## src/rtl/mem_access_wb_stage.sv

```systemverilog
// Memory-stage data RAM access (address, byte enables, lane-shifted store data, AdEL/AdES)
// plus the MEM/WB register and the W-side load align/extend/merge that forms ResultW.
module mem_access_wb_stage #(
  parameter int unsigned ADDR_W = 32
) (
  input  logic              clk,
  input  logic              reset,
  input  logic              InterruptRequest,
  input  logic              RegWriteM,
  input  logic              MemtoRegM,
  input  logic              MemWriteM,
  input  logic [1:0]        MemTypeM,
  input  logic              LoadExtSignM,
  input  logic              LeftRightM,
  input  logic              CP0ReadM,
  input  logic [ADDR_W-1:0] AddrM,
  input  logic [31:0]       WriteDataM,
  input  logic [31:0]       CP0RDataM,
  input  logic [4:0]        WriteRegM,
  output logic [ADDR_W-1:0] DMemAddr,
  output logic [3:0]        DMemWE,
  output logic [31:0]       DMemWData,
  input  logic [31:0]       DMemRData,
  output logic              AdELM,
  output logic              AdESM,
  output logic              RegWriteW,
  output logic [4:0]        WriteRegW,
  output logic [31:0]       ResultW
);

  logic [1:0] n;
  logic       misaligned;
  logic       kill;
  logic [4:0] lane_sh;   // 8*n
  logic [4:0] inv_sh;    // 8*(3-n); 3-n == ~n for two bits
  logic [4:0] swl_mask;
  logic [3:0] we_lanes;

  assign n          = AddrM[1:0];
  assign lane_sh    = {n, 3'b000};
  assign inv_sh     = {~n, 3'b000};
  assign misaligned = ((MemTypeM == 2'd0) && (n != 2'd0)) || ((MemTypeM == 2'd1) && n[0]);
  assign AdELM      = MemtoRegM && misaligned;
  assign AdESM      = MemWriteM && misaligned;
  assign kill       = reset || InterruptRequest || AdELM || AdESM;
  assign DMemAddr   = {AddrM[ADDR_W-1:2], 2'b00};
  assign swl_mask   = (5'd2 << n) - 5'd1;

  always_comb begin
    we_lanes  = 4'b0000;
    DMemWData = WriteDataM;
    case (MemTypeM)
      2'd0: begin
        we_lanes  = 4'b1111;
        DMemWData = WriteDataM;
      end
      2'd1: begin
        we_lanes  = n[1] ? 4'b1100 : 4'b0011;
        DMemWData = {WriteDataM[15:0], WriteDataM[15:0]};
      end
      2'd2: begin
        we_lanes  = 4'b0001 << n;
        DMemWData = {4{WriteDataM[7:0]}};
      end
      default: begin
        if (LeftRightM) begin
          we_lanes  = swl_mask[3:0];
          DMemWData = WriteDataM >> inv_sh;
        end else begin
          we_lanes  = 4'b1111 << n;
          DMemWData = WriteDataM << lane_sh;
        end
      end
    endcase
  end

  assign DMemWE = (MemWriteM && !kill) ? we_lanes : 4'b0000;

  logic              reg_write_q;
  logic [4:0]        write_reg_q;
  logic              mem_to_reg_q;
  logic [1:0]        mem_type_q;
  logic              ext_sign_q;
  logic              left_right_q;
  logic              cp0_read_q;
  logic [1:0]        n_q;
  logic [ADDR_W-1:0] alu_out_q;
  logic [31:0]       cp0_rdata_q;
  logic [31:0]       rt_q;

  always_ff @(posedge clk) begin
    if (reset) begin
      reg_write_q  <= 1'b0;
      write_reg_q  <= 5'd0;
      mem_to_reg_q <= 1'b0;
      mem_type_q   <= 2'd0;
      ext_sign_q   <= 1'b0;
      left_right_q <= 1'b0;
      cp0_read_q   <= 1'b0;
      n_q          <= 2'd0;
      alu_out_q    <= '0;
      cp0_rdata_q  <= 32'd0;
      rt_q         <= 32'd0;
    end else if (kill) begin
      reg_write_q  <= 1'b0;
      mem_to_reg_q <= 1'b0;
      cp0_read_q   <= 1'b0;
    end else begin
      reg_write_q  <= RegWriteM;
      write_reg_q  <= WriteRegM;
      mem_to_reg_q <= MemtoRegM;
      mem_type_q   <= MemTypeM;
      ext_sign_q   <= LoadExtSignM;
      left_right_q <= LeftRightM;
      cp0_read_q   <= CP0ReadM;
      n_q          <= n;
      alu_out_q    <= AddrM;
      cp0_rdata_q  <= CP0RDataM;
      rt_q         <= WriteDataM;
    end
  end

  logic [4:0]  lane_sh_w;
  logic [4:0]  inv_sh_w;
  logic [15:0] half_w;
  logic [31:0] byte_word_w;
  logic [31:0] load_val;

  assign lane_sh_w   = {n_q, 3'b000};
  assign inv_sh_w    = {~n_q, 3'b000};
  assign half_w      = n_q[1] ? DMemRData[31:16] : DMemRData[15:0];
  assign byte_word_w = DMemRData >> lane_sh_w;

  always_comb begin
    load_val = DMemRData;
    case (mem_type_q)
      2'd0: load_val = DMemRData;
      2'd1: load_val = {{16{ext_sign_q & half_w[15]}}, half_w};
      2'd2: load_val = {{24{ext_sign_q & byte_word_w[7]}}, byte_word_w[7:0]};
      default: begin
        // Unaligned loads merge the RAM bytes into the old rt value.
        if (left_ray_sel(left_right_q)) begin
          load_val = (DMemRData << inv_sh_w) | (rt_q & ((32'd1 << inv_sh_w) - 32'd1));
        end else begin
          load_val = (DMemRData >> lane_sh_w) | (rt_q & ~(32'hFFFF_FFFF >> lane_sh_w));
        end
      end
    endcase
  end

  function automatic logic left_ray_sel(input logic lr);
    return lr;
  endfunction

  assign RegWriteW = reg_write_q;
  assign WriteRegW = write_reg_q;
  assign ResultW   = mem_to_reg_q ? load_val :
                     cp0_read_q   ? cp0_rdata_q : 32'(alu_out_q);

endmodule

```

## config.mk

```make
export PLATFORM = asap7
export DESIGN_NAME = mem_access_wb_stage
export DESIGN_NICKNAME = d
export VERILOG_FILES = /design/src/rtl/mem_access_wb_stage.sv
export SDC_FILE = /design/constraint.sdc
export NUM_CORES = 1
export LEC_CHECK = 0
export ABC_AREA = 1
export BUFFER_PORTS_ARGS = -buffer_cell BUFx4_ASAP7_75t_R
export CORE_MARGIN = 1.2
export CORE_UTILIZATION = 52
export CORNER = TC
export CTS_CLUSTER_DIAMETER = 10
export DETAILED_ROUTE_END_ITERATION = 16
export PLACE_DENSITY = 0.8
export SYNTH_ARGS = -nofsm -noshare
export SYNTH_HDL_FRONTEND = slang
export SYNTH_SLANG_ARGS = --single-unit
```

## constraint.sdc

```tcl
# times in ps, capacitances in fF
create_clock -name clk -period 350 [get_ports clk]
set_input_delay 70 -clock clk [delete_from_list [all_inputs] [get_ports clk]]
set_output_delay 70 -clock clk [all_outputs]
set_load 2 [all_outputs]
```

Yosys cells after proc, flatten, opt, wreduce, memory -nomap -nowiden
Index checks and enable logic that the tools add are counted.
{"block": "totals", "output_inout_bits": 108, "ff_bits": 110, "in_bits": 144, "wordCells": 60}
{"block": "op_classes", "mux": 11, "n_reduce_logical": 14, "bitwise": 9, "eq_ne": 4, "n_addsub": 2, "shift": 9}
{"operator": "one-hot mux 32 bit (3 select lines)", "n": 2}
{"operator": "two-way mux 32 bit", "n": 4}
{"operator": "AND 32 bit", "n": 2}
{"operator": "OR 32 bit", "n": 2}
{"operator": "left shift 32 x 5 -> 32 bit", "n": 2}
{"operator": "right shift 32 x 5 -> 32 bit", "n": 2}
{"operator": "inverter 32 bit", "n": 1}
{"operator": "left shift 1 x 5 -> 32 bit (first input constant)", "n": 1}
{"operator": "right shift 32 x 5 -> 32 bit (first input constant)", "n": 1}
{"operator": "subtractor 32 x 1 -> 32 bit (second input constant)", "n": 1}
{"operator": "two-way mux 16 bit", "n": 1}
{"operator": "two-way mux 4 bit", "n": 3}
{"operator": "one-hot mux 4 bit (3 select lines)", "n": 1}
{"operator": "logical AND 1 bit", "n": 5}
{"operator": "equality test 2 x 1 -> 1 bit (second input constant)", "n": 2}
{"operator": "equality test 2 bit (second input constant)", "n": 2}
{"operator": "logical NOT 2 bit", "n": 2}
{"operator": "logical OR 1 bit", "n": 4}
{"operator": "inverter 2 bit", "n": 2}
{"operator": "left shift 1 x 2 -> 4 bit (first input constant)", "n": 1}
{"operator": "left shift 2 x 2 -> 4 bit (first input constant)", "n": 1}
{"operator": "left shift 4 x 2 -> 4 bit (first input constant)", "n": 1}
{"operator": "subtractor 4 x 1 -> 4 bit (second input constant)", "n": 1}
{"operator": "AND 1 bit", "n": 2}
{"operator": "3 further kinds", "n": 3}

Longest topological paths before layout
Gate-level depths: netlist of run 1.
{"block": "logic_depth", "word_depth": 9, "depth_mapped": 10, "mapped_depth_nobuf": 8}

Least setup slack after synthesis of run 1
No wires, ideal clock.
{"block": "synth_path", "path_type": "input to output", "startpoint": "input port DMemRData[31]", "endpoint": "output port ResultW[22]", "stages": 9, "setup_slack_ps": -3.5, "t_required_ps": 280.0, "n_path_buf": 3, "arrival_time_ps": 283.5, "cell_sequence": "BUFx2 -> NAND2x2 -> AOI21x1 -> OAI21x1 -> AOI21x1 -> BUFx6f -> BUFx12f -> NOR3x1 -> OAI21x1"}
{"block": "synth_between", "elab_chain_len": 4, "word_cells_on_any_way": 6, "classes_between": "shift (1); mux (3); bitwise (2)"}
{"element": "from (decl)", "line_no": "23", "text": "input logic [31:0] DMemRData,"}
{"element": "right shift 32 x 5 -> 32 bit / two-way mux 16 bit (equally long branches)"}
{"element": "AND 1 bit, on equally long branches", "line_no": "139, 138"}
{"element": "one-hot mux 32 bit (3 select lines) (*)", "line_no": "136", "text": "case (mem_type_q)"}
{"element": "two-way mux 32 bit (*)", "line_no": "157", "text": "assign ResultW = mem_to_reg_q ? load_val :"}
{"element": "to (decl)", "line_no": "28", "text": "output logic [31:0] ResultW"}
Every way passes the cells marked *; elsewhere a longest branch is shown, timed or not.

Worst setup path after layout of run 1
{"block": "layout_path", "startpoint": "register n_q[0]", "endpoint": "output port ResultW[6]"}
{"block": "layout_between", "elab_chain_len": 8, "word_cells_on_any_way": 14, "classes_between": "add/sub (1); shift (4); mux (3); bitwise (6)"}
{"element": "from (decl)", "line_no": "86", "text": "logic [1:0] n_q;"}
{"element": "from (signal assigned)", "line_no": "116", "text": "n_q <= n;"}
{"element": "inverter 2 bit", "line_no": "130", "text": "assign inv_sh_w = {~n_q, 3'b000};"}
{"element": "left shift 1 x 5 -> 32 bit", "line_no": "143", "text": "load_val = (DMemRData << inv_sh_w) | (rt_q & ((32'd1 << inv_sh_w) - 32'd1));"}
{"element": "subtractor 32 x 1 -> 32 bit", "line_no": "143"}
{"element": "AND 32 bit", "line_no": "143"}
{"element": "OR 32 bit", "line_no": "143"}
{"element": "two-way mux 32 bit", "line_no": "142", "text": "if (left_ray_sel(left_right_q)) begin"}
{"element": "one-hot mux 32 bit (3 select lines) (*)", "line_no": "136"}
{"element": "two-way mux 32 bit (*)", "line_no": "157"}
Marks and branches as above.

==> flow_metrics.py, run 1 <==
metrics = {
    "outcome": {
        "status": "finished with violations",
        "failed_checks": "setup timing",
    },
    "routing": {
        "vias": 13590,
        "postRouteWirelength_mm": 4.434,
        "wire_per_inst_um": 2.501,
        "viasPerCell": 7.663,
        "ant_nets": 0,
        "drc": 0,
        "drtIter0Drc": 302,
        "drt_pre_antenna_iters": 4,
    },
    "hold_path": {
        "min-delay-path-class": "input port to flip-flop",
    },
    "logic_synthesis": {
        "synth_cell_types": 33,
        "netlist_instances": 1407,
        "ys_seq_area_frac": 0.2015,
        "avgSynthCellArea_sq_um": 0.1111,
        "ys_warn_count": 1,
        "syn-cell-area_sq_um": 156.3,
        "yosys_register_bits": 108,
    },
    "floorplan": {
        "row_count": 63,
        "die_w_um": 19.74,
        "start_util": 0.5318,
        "die_h_um": 19.74,
        "coreArea_sq_um": 293.9,
        "die_area_sq_um": 389.5,
        "ios": 252,
    },
    "critical_path": {
        "cp-start-kind": "flip-flop",
        "crit_fanout": 15,
        "arrival_ps": 359,
        "worstSetupPathType": "flip-flop to output port",
        "worstPathRequired_ps": 280,
        "critPathCaptureType": "output port",
    },
    "sta": {
        "setup_ws_ps": -78.60,
        "fin_crit_ps": 428.6,
        "fin_crit_sh": 1.225,
        "setup_viol": 32,
        "worst_pin_slew_ps": 135.7,
        "slew_violations": 0,
        "finalClockSkew_ps": 0,
        "clock.fmax_mhz": 2333,
        "rsz0062_at_grt": "true",
        "hold_violations": 0,
        "slew_headroom": 0.5760,
        "setup_tns_ps": -2328,
    },
    "clocking": {
        "cts_tree": "built",
        "cts.sinks": 108,
        "clk_path_buf_depth": 2,
        "clkLatencyLatePin_ps": 71,
        "clock-root-buffer": "BUFx4",
        "cts_hold_buf": 0,
        "h-tree-depth": 3,
        "cts.clk_slew.worst_paths_ps": 39,
        "numCtsBuffers": 9,
    },
    "finish": {
        "antenna-diode-count": 0,
        "final_util": 0.6545,
        "area_delta_synth_final_pct": 23.08,
        "final_area_sq_um": 192.4,
        "drive_gt1_frac": 0.3291,
        "fin_nets": 1786,
    },
    "global_routing": {
        "grt-ovfl-total": 0,
        "grt_pass1_vias": 12380,
        "grt_start_max_net_pins": 48,
        "grt_pass1_wl_mm": 6.632,
        "grt_usage": 0.1347,
    },
    "placement": {
        "pre_cts_ws_ps": -2.651,
        "place_area_sq_um": 185.5,
        "io_buffer_count": 249,
        "place_congestion": 0.6761,
        "dp_hpwl_mm": 3.508,
    },
    "power_and_ir_drop": {
        "p_per_area_nw_per_um2": 6196,
        "switchingPower_uw": 475.7,
        "vdd_drop_max_mv": 2.805,
        "power_frac_comb": 0.474,
        "leakage_nw": 181.6,
        "p_sw_frac": 0.3991,
        "seqPwrFrac": 0.347,
        "clockPowerShare": 0.179,
        "power.internal_uw": 716.0,
        "power.total_mw": 1.192,
    },
    "job": {
        "cap_violations": 0,
    },
}
-- repair_timing --
item	CTS	global route
endpoints found under the hold margin	0	0
pin swaps	23	7
resized for setup	45	12
setup endpoints to repair	34	54
gates cloned	4	0
setup buffers	4	8
-- synthesized netlist by cell type --
cell | number | area [sq um]
BUFx12f | 1 | 0.2624
AND2x2 | 33 | 2.887
OAI21x1 | 271 | 31.61
NAND3x1 | 16 | 2.566
AO21x1 | 94 | 8.223
BUFx4 | 3 | 0.3062
INVx1 | 106 | 4.636
INVx2 | 1 | 0.05832
AND3x1 | 27 | 2.362
NAND2x2 | 2 | 0.2916
BUFx6f | 6 | 0.8748
AO22x1 | 4 | 0.5249
BUFx4f | 6 | 0.6998
OR2x2 | 51 | 4.461
NOR3x1 | 16 | 2.566
AO32x1 | 2 | 0.2333
DFFHQNx1 | 108 | 31.49
OR3x1 | 27 | 2.362
OAI22x1 | 7 | 1.021
NAND2x1 | 293 | 25.63
NOR2x2 | 3 | 0.4374
OA211x2 | 8 | 0.9331
BUFx2 | 116 | 8.456
AO22x2 | 1 | 0.1458
XOR2x2 | 1 | 0.1604
INVx4 | 1 | 0.08748
OA21x2 | 26 | 2.654
NOR2x1 | 44 | 3.849
AOI21x1 | 71 | 8.281
AOI221x1 | 5 | 1.021
BUFx3 | 17 | 1.487
AOI22x1 | 39 | 5.686
TIELOx1 | 1 | 0.04374
-- worst max-delay path: stages, from the launching register on --
cell and delay [ps]:
DFFHQNx2 87, BUFx6f 37, NAND2x1 25, AOI21x1 19, NOR2x1 19, AND2x2 24
NOR2x1 13, OAI21x1 18, NAND2x1 12, BUFx4 28
-- layer usage --
metal	track usage	routed length, um	vias to the layer above
M4	0.04448	670	219
M2	0.3027	1440	7102
M7	0	1	-
M1	-	-	5113
M6	0	1	2
M3	0.2658	2087	1144
M5	0.04375	233	6
-- power by group through the flow --
stage,clock [mW],sequential (mW),combinational (mW)
2_1_floorplan,0,0.425,0.376
5_1_grt,0.225,0.415,0.585
4_1_cts,0.215,0.414,0.558
3_3_place_gp,0,0.429,0.540
3_5_place_dp,0,0.430,0.544
6_report,0.213,0.413,0.565
-- cell families after synthesis --
group,count (synthesis),share of synthesized area
AOI/OAI and AO/OA,528,0.3860
xor gates and xnor gates,1,0.001026
buffers and inverters,257,0.1079
DFF,108,0.2015
other,1,0.0002798
and+or+nand+nor,512,0.3033
-- placed cells by master, fill, tap and decap left out, types with 33 or more instances in the layout --
cell type  count
BUFx6f        47
AOI22x1       39
NAND2x1      288
AND2x2        33
AO21x1        94
NOR2x1        42
AOI21x1       71
BUFx4        238
DFFHQNx1     104
OR2x2         51
OAI21x1      271
BUFx3         67
INVx1        100
-- path summary, 6_finish.rpt --
check	start	to	slack [ps]	cells past startpoint
worst max-delay path	n_q[0]	ResultW[6]	-79	9
worst min-delay path	CP0RDataM[6]	cp0_rdata_q[6]	20	3
worst max register to register	n_q[0]	n_q[0]	174	4
worst min register to register	alu_out_q[6]	alu_out_q[6]	67	2
-- registers in the layout, summed over array words and instances (netlist names) --
signal,cells
RegWriteW,1
WriteRegW,5
alu_out_q,31
cp0_rdata_q,32
cp0_read_q,1
ext_sign_q,1
left_right_q,1
mem_to_reg_q,1
mem_type_q,2
n_q,1
rt_q,32
-- through the flow --
stage	hold WS, ps	std cells
floorplan	67.00	1408
global placement	68.07	1741
detailed placement	68.43	1741
CTS	18.34	1765
global route	15.22	1773
finish	19.75	1773
-- area by class of cell --
type                    count  area, sq um
multi-input cells        1041        109.6
fillers                  1601        101.6
repair buffers            371        39.86
flip-flops and latches    108        31.55
inverters                 108        4.899
well taps                 126        3.674
clock inverters             7        1.677
clock buffers               9       0.9185
repair inverters            1      0.08748
tie cells                   2      0.08748
Power figures use the tool's default switching activity.
==> run 2: changes to the inputs <==
- CORE_UTILIZATION: 52 -> 45
- PLACE_DENSITY: 0.8 -> 0.71
==> run 2 against run 1 <==
Non-clock buffer count rose by 17. Cell count grew 1.6%. Routed wire length up 3.2%. The run still ends with setup timing unresolved. Design area increased by 1.4%. Critical path depth stayed put. Sequential share of layout area shrank 0.22 points. First-iteration DRC count decreased by 20%. Largest power group unchanged. Clock skew stayed put. Worst hold slack got worse by 1.3 ps.
==> flow_metrics.py, run 2 (synthesis gave the netlist of run 1 again) <==
metrics = {
    "outcome": {
        "status": "finished with violations",
        "failed_checks": "setup timing",
    },
    "finish": {
        "regArea_sq_um": 31.55,
        "fin_nets": 1804,
        "reg_top3": "cp0_rdata_q: 32 flops, rt_q: 32 flops, alu_out_q: 31 flops",
        "antenna-diode-count": 0,
        "final_util": 0.5719,
        "final_cell_mix": "271 x OAI21x1, 268 x NAND2x1, 235 x BUFx4",
        "area_delta_synth_final_pct": 24.78,
        "fill_cells": 1850,
        "multiInputGateArea_sq_um": 110.5,
        "fin_cells": 1801,
        "final_common_cell": "OAI21x1",
        "final_area_sq_um": 195.1,
        "drive_gt1_frac": 0.3465,
    },
    "power_and_ir_drop": {
        "seqPwrFrac": 0.346,
        "power.total_mw": 1.194,
        "vdd_drop_max_mv": 3.164,
        "p_per_area_nw_per_um2": 6120,
        "power_frac_comb": 0.486,
        "switchingPower_uw": 472.5,
        "clockPowerShare": 0.169,
        "leakage_nw": 186.9,
        "power.internal_uw": 721.1,
        "p_sw_frac": 0.3958,
    },
    "routing": {
        "postRouteWirelength_mm": 4.575,
        "wire_per_inst_um": 2.540,
        "drtIter0Drc": 241,
        "drc": 0,
        "drt_pre_antenna_iters": 4,
        "viasPerCell": 7.586,
        "ant_nets": 0,
        "vias": 13660,
    },
    "critical_path": {
        "cp_common_cell": "OAI21x1",
        "reg2reg_setup_slack_ps": 146,
        "arrival_ps": 351,
        "critical_path.slowest_cell": "DFFHQNx2",
        "path_cells": "BUFx4f -> NAND2x1 -> AOI21x1 -> OAI21x1 -> BUFx3 -> OAI21x1 -> OAI21x1 -> NAND2x1 -> BUFx4",
        "worstSetupPathType": "flip-flop to output port",
        "crit_fanout": 9,
        "worstPathRequired_ps": 280,
        "slowest_delay_ps": 74,
        "critPathCaptureType": "output port",
        "cp-start-kind": "flip-flop",
    },
    "placement": {
        "place_area_sq_um": 185.9,
        "dp_hpwl_mm": 3.564,
        "dp_cells": 1754,
        "io_buffer_count": 249,
        "place_congestion": 0.6172,
    },
    "clocking": {
        "cts_hold_buf": 0,
        "clk_path_buf_depth": 2,
        "h-tree-depth": 3,
        "cts.clk_slew.worst_paths_ps": 38,
        "numCtsBuffers": 9,
        "cts_tree": "built",
        "clock-root-buffer": "BUFx4",
        "cts.sinks": 108,
        "clkLatencyLatePin_ps": 70,
    },
    "global_routing": {
        "grt_pass1_wl_mm": 6.835,
        "grt-ovfl-total": 0,
        "grt_start_max_net_pins": 65,
        "grt_pass1_vias": 12410,
        "grt_usage": 0.1236,
    },
    "floorplan": {
        "start_util": 0.4583,
        "die_w_um": 21.04,
        "row_count": 68,
        "die_h_um": 21.04,
        "coreArea_sq_um": 341.1,
        "die_area_sq_um": 442.6,
        "ios": 252,
    },
    "sta": {
        "worst_pin_slew_ps": 161.2,
        "setup_viol": 32,
        "finalClockSkew_ps": 0,
        "clock.fmax_mhz": 2373,
        "slew_violations": 0,
        "rsz0062_at_grt": "true",
        "slew_headroom": 0.4962,
        "fin_hold_ws_ps": 18.50,
        "fin_crit_sh": 1.204,
        "fin_crit_ps": 421.5,
        "hold_violations": 0,
        "setup_ws_ps": -71.47,
    },
    "job": {
        "cap_violations": 0,
    },
    "hold_path": {
        "min-delay-path-class": "input port to flip-flop",
    },
}
-- run 2: cell count changes in the layout (fill, tap and decap cells not counted), sizes merged --
cell / change
BUF: +18
CKINVDC: -1
OA21: +1
-- run 2: final timing paths --
| check | from | end | cells past startpoint |
|---|---|---|---|
| worst max-delay path | n_q[0] | ResultW[9] | 9 |
| worst min-delay path | CP0RDataM[26] | cp0_rdata_q[26] | 3 |
| worst max register to register | n_q[0] | n_q[0] | 7 |
| worst min register to register | alu_out_q[18] | alu_out_q[18] | 2 |
-- run 2: final cells by class --
class                           instances  area share
Inverter                              108     0.02527
Tie cell                                2   0.0004485
Clock inverter                          6    0.006428
Timing Repair inverter                  1   0.0005232
Multi-Input combinational cell       1042      0.5665
Clock buffer                           10    0.005083
Tap cell                              136     0.02033
Timing Repair Buffer                  388      0.2136
Sequential cell                       108      0.1618
-- run 2: timing repair --
item | in CTS | in global routing
setup endpoints to repair | 32 | 50
gates cloned | 5 | 1
setup buffers | 17 | 8
resized for setup | 55 | 27
pin swaps | 37 | 44
-- run 2: worst max-delay path, delay by kind of cell (launching register included) --
family                 cells  cell delay, ps
AND/OR/NAND/NOR            2              32
flip-flops                 1              74
AO/OA/AOI/OAI              4              79
buffers and inverters      3              93
-- run 2: through the flow --
step	setup WS, ps	setup TNS, ps
6_report	-71.47	-2150
5_1_grt	-82.77	-2547
4_1_cts	-68.51	-2101
3_5_place_dp	-11.87	-62.96
3_3_place_gp	-8.055	-33.09
2_1_floorplan	-0.1096	-0.3287
-- run 2: power groups by stage --
stage / clock (mW) / combinational [mW] / sequential (mW)
2_1_floorplan: 0 / 0.376 / 0.425
3_3_place_gp: 0 / 0.544 / 0.429
3_5_place_dp: 0 / 0.546 / 0.430
4_1_cts: 0.203 / 0.568 / 0.413
5_1_grt: 0.214 / 0.602 / 0.414
6_report: 0.201 / 0.580 / 0.413
-- run 2: per-layer routing --
layer,GRT usage,share of wire,routed length (um),vias to the layer above
M7,0,0,0,-
M6,0,0.0015,7,0
M5,0.03152,0.040,182,4
M4,0.04252,0.14,651,196
M3,0.2345,0.46,2108,1153
M2,0.2936,0.36,1625,7157
M1,-,-,-,5152
==> run 3: changes to the inputs <==
- PLACE_DENSITY: 0.71 -> 0.8
==> run 3 against run 2 <==
The flow still finishes with violations (setup timing). Via count up 0.53%. Global-route usage shrank 0.24 points. Worst hold slack better by 2.1 ps. Critical endpoint is now ResultW[0]. Register-to-register slack better by 33 ps. Cell count up 0.17%. Combinational power is 0.9% lower. Routed wire length decreased by 1.3%. Largest power group unchanged. Design area down 0.34%. Critical path depth grew 1.
==> flow_metrics.py, run 3 (synthesis gave the netlist of run 1 again) <==
metrics = {
    "outcome": {
        "status": "finished with violations",
        "failed_checks": "setup timing",
    },
    "critical_path": {
        "worstPathRequired_ps": 280,
        "crit_fanout": 17,
        "slowest_delay_ps": 73,
        "cp-start-kind": "flip-flop",
        "critical_path_buf_inv_count": 3,
        "path_cells": "BUFx3 -> BUFx12f -> NAND2x1 -> AOI21x1 -> NOR2x1 -> AND2x2 -> NOR2x1 -> OAI21x1 -> NAND2x1 -> BUFx4",
        "arrival_ps": 365,
        "worstSetupPathType": "flip-flop to output port",
        "critPathCaptureType": "output port",
        "critPathTopFamily": "simple AND/OR/NAND/NOR gates",
        "critical_path.slowest_cell": "DFFHQNx2",
    },
    "sta": {
        "setup_viol": 32,
        "worst_pin_slew_ps": 143.5,
        "slew_violations": 0,
        "hold_violations": 0,
        "clock.fmax_mhz": 2300,
        "fin_hold_ws_ps": 20.60,
        "finalClockSkew_ps": 0,
        "setup_tns_ps": -2337,
        "fin_crit_sh": 1.242,
        "rsz0062_at_grt": "true",
        "fin_crit_ps": 434.8,
        "slew_headroom": 0.5516,
        "setup_ws_ps": -84.77,
    },
    "clocking": {
        "clock-root-buffer": "BUFx4",
        "cts_tree": "built",
        "cts.sinks": 108,
        "clk_path_buf_depth": 2,
        "h-tree-depth": 3,
        "cts_hold_buf": 0,
        "clkLatencyLatePin_ps": 70,
        "numCtsBuffers": 9,
        "cts.clk_slew.worst_paths_ps": 34,
    },
    "routing": {
        "wire_per_inst_um": 2.504,
        "viasPerCell": 7.613,
        "drt_pre_antenna_iters": 4,
        "drc": 0,
        "vias": 13730,
        "ant_nets": 0,
        "drtIter0Drc": 293,
        "postRouteWirelength_mm": 4.517,
    },
    "placement": {
        "dp_hpwl_mm": 3.584,
        "pre_cts_ws_ps": 2.694,
        "io_buffer_count": 249,
        "place_congestion": 0.6345,
    },
    "global_routing": {
        "grt_start_max_net_pins": 59,
        "grt-ovfl-total": 0,
        "grt_usage": 0.1212,
        "grt_pass1_wl_mm": 6.763,
        "grt_pass1_vias": 12640,
    },
    "finish": {
        "final_util": 0.5699,
        "fill_cells": 1705,
        "reg_top3": "cp0_rdata_q: 32 flops, rt_q: 32 flops, alu_out_q: 31 flops",
        "antenna-diode-count": 0,
        "drive_gt1_frac": 0.3345,
        "final_common_cell": "NAND2x1",
        "fin_nets": 1807,
        "area_delta_synth_final_pct": 24.35,
        "final_cell_mix": "286 x NAND2x1, 271 x OAI21x1, 239 x BUFx4",
    },
    "floorplan": {
        "start_util": 0.4583,
        "die_w_um": 21.04,
        "coreArea_sq_um": 341.1,
        "die_area_sq_um": 442.6,
        "row_count": 68,
        "ios": 252,
        "die_h_um": 21.04,
    },
    "hold_path": {
        "min-delay-path-class": "input port to flip-flop",
    },
    "power_and_ir_drop": {
        "vdd_drop_max_mv": 2.304,
        "p_per_area_nw_per_um2": 6250,
        "leakage_nw": 186.6,
    },
    "job": {
        "cap_violations": 0,
    },
}
==> run 3: final timing paths <==
path                                     from       endpoint  slack (ps)  cells past startpoint
worst min register to register  alu_out_q[26]  alu_out_q[26]          67                      2
worst max register to register         n_q[0]         n_q[0]         178                      5
worst max-delay path                   n_q[0]     ResultW[0]         -85                     10
worst min-delay path                 CP0ReadM     cp0_read_q          21                      2
==> run 3: area by class of cell <==
class / instances / area [sq um] / area share
multi-input cells: 1041 / 109.0 / 0.5609
repair buffers: 393 / 42.24 / 0.2173
clock inverters: 6 / 1.239 / 0.006376
well taps: 136 / 3.966 / 0.02040
tie cells: 2 / 0.08748 / 0.0004500
inverters: 108 / 4.913 / 0.02528
flip-flops and latches: 108 / 31.55 / 0.1623
clock buffers: 10 / 1.356 / 0.006976
==> run 3: repair_timing <==
| action | CTS | global route |
|---|---|---|
| setup buffers | 12 | 12 |
| gates resized for setup | 32 | 23 |
| setup endpoints to repair | 32 | 55 |
| pin swaps | 0 | 29 |
| endpoints found under the hold margin | 0 | 0 |
| gates cloned | 2 | 1 |
==> run 3: through the flow <==
stage	power, mW	instance area (sq um)	instances
6_report	1.215	194.4	1804
3_5_place_dp	0.9778	186.7	1761
5_1_grt	1.249	194.4	1804
4_1_cts	1.204	191.8	1791
3_3_place_gp	0.9738	186.7	1761
2_1_floorplan	0.8013	156.4	1408
==> run 3: report_power, final <==
| group | internal (mW) | switching, mW |
|---|---|---|
| registers | 0.399 | 0.0147 |
| logic | 0.261 | 0.314 |
| clock network | 0.0865 | 0.139 |
| total | 0.746 | 0.468 |
==> run 3: metal layers <==
metal | vias to the layer above | wire, um | GRT usage
M5 | 0 | 229 | 0.03649
M1 | 5158 | - | -
M4 | 224 | 668 | 0.03791
M7 | - | 0 | 0
M2 | 7211 | 1458 | 0.2716
M3 | 1141 | 2160 | 0.2427
M6 | 0 | 0 | 0
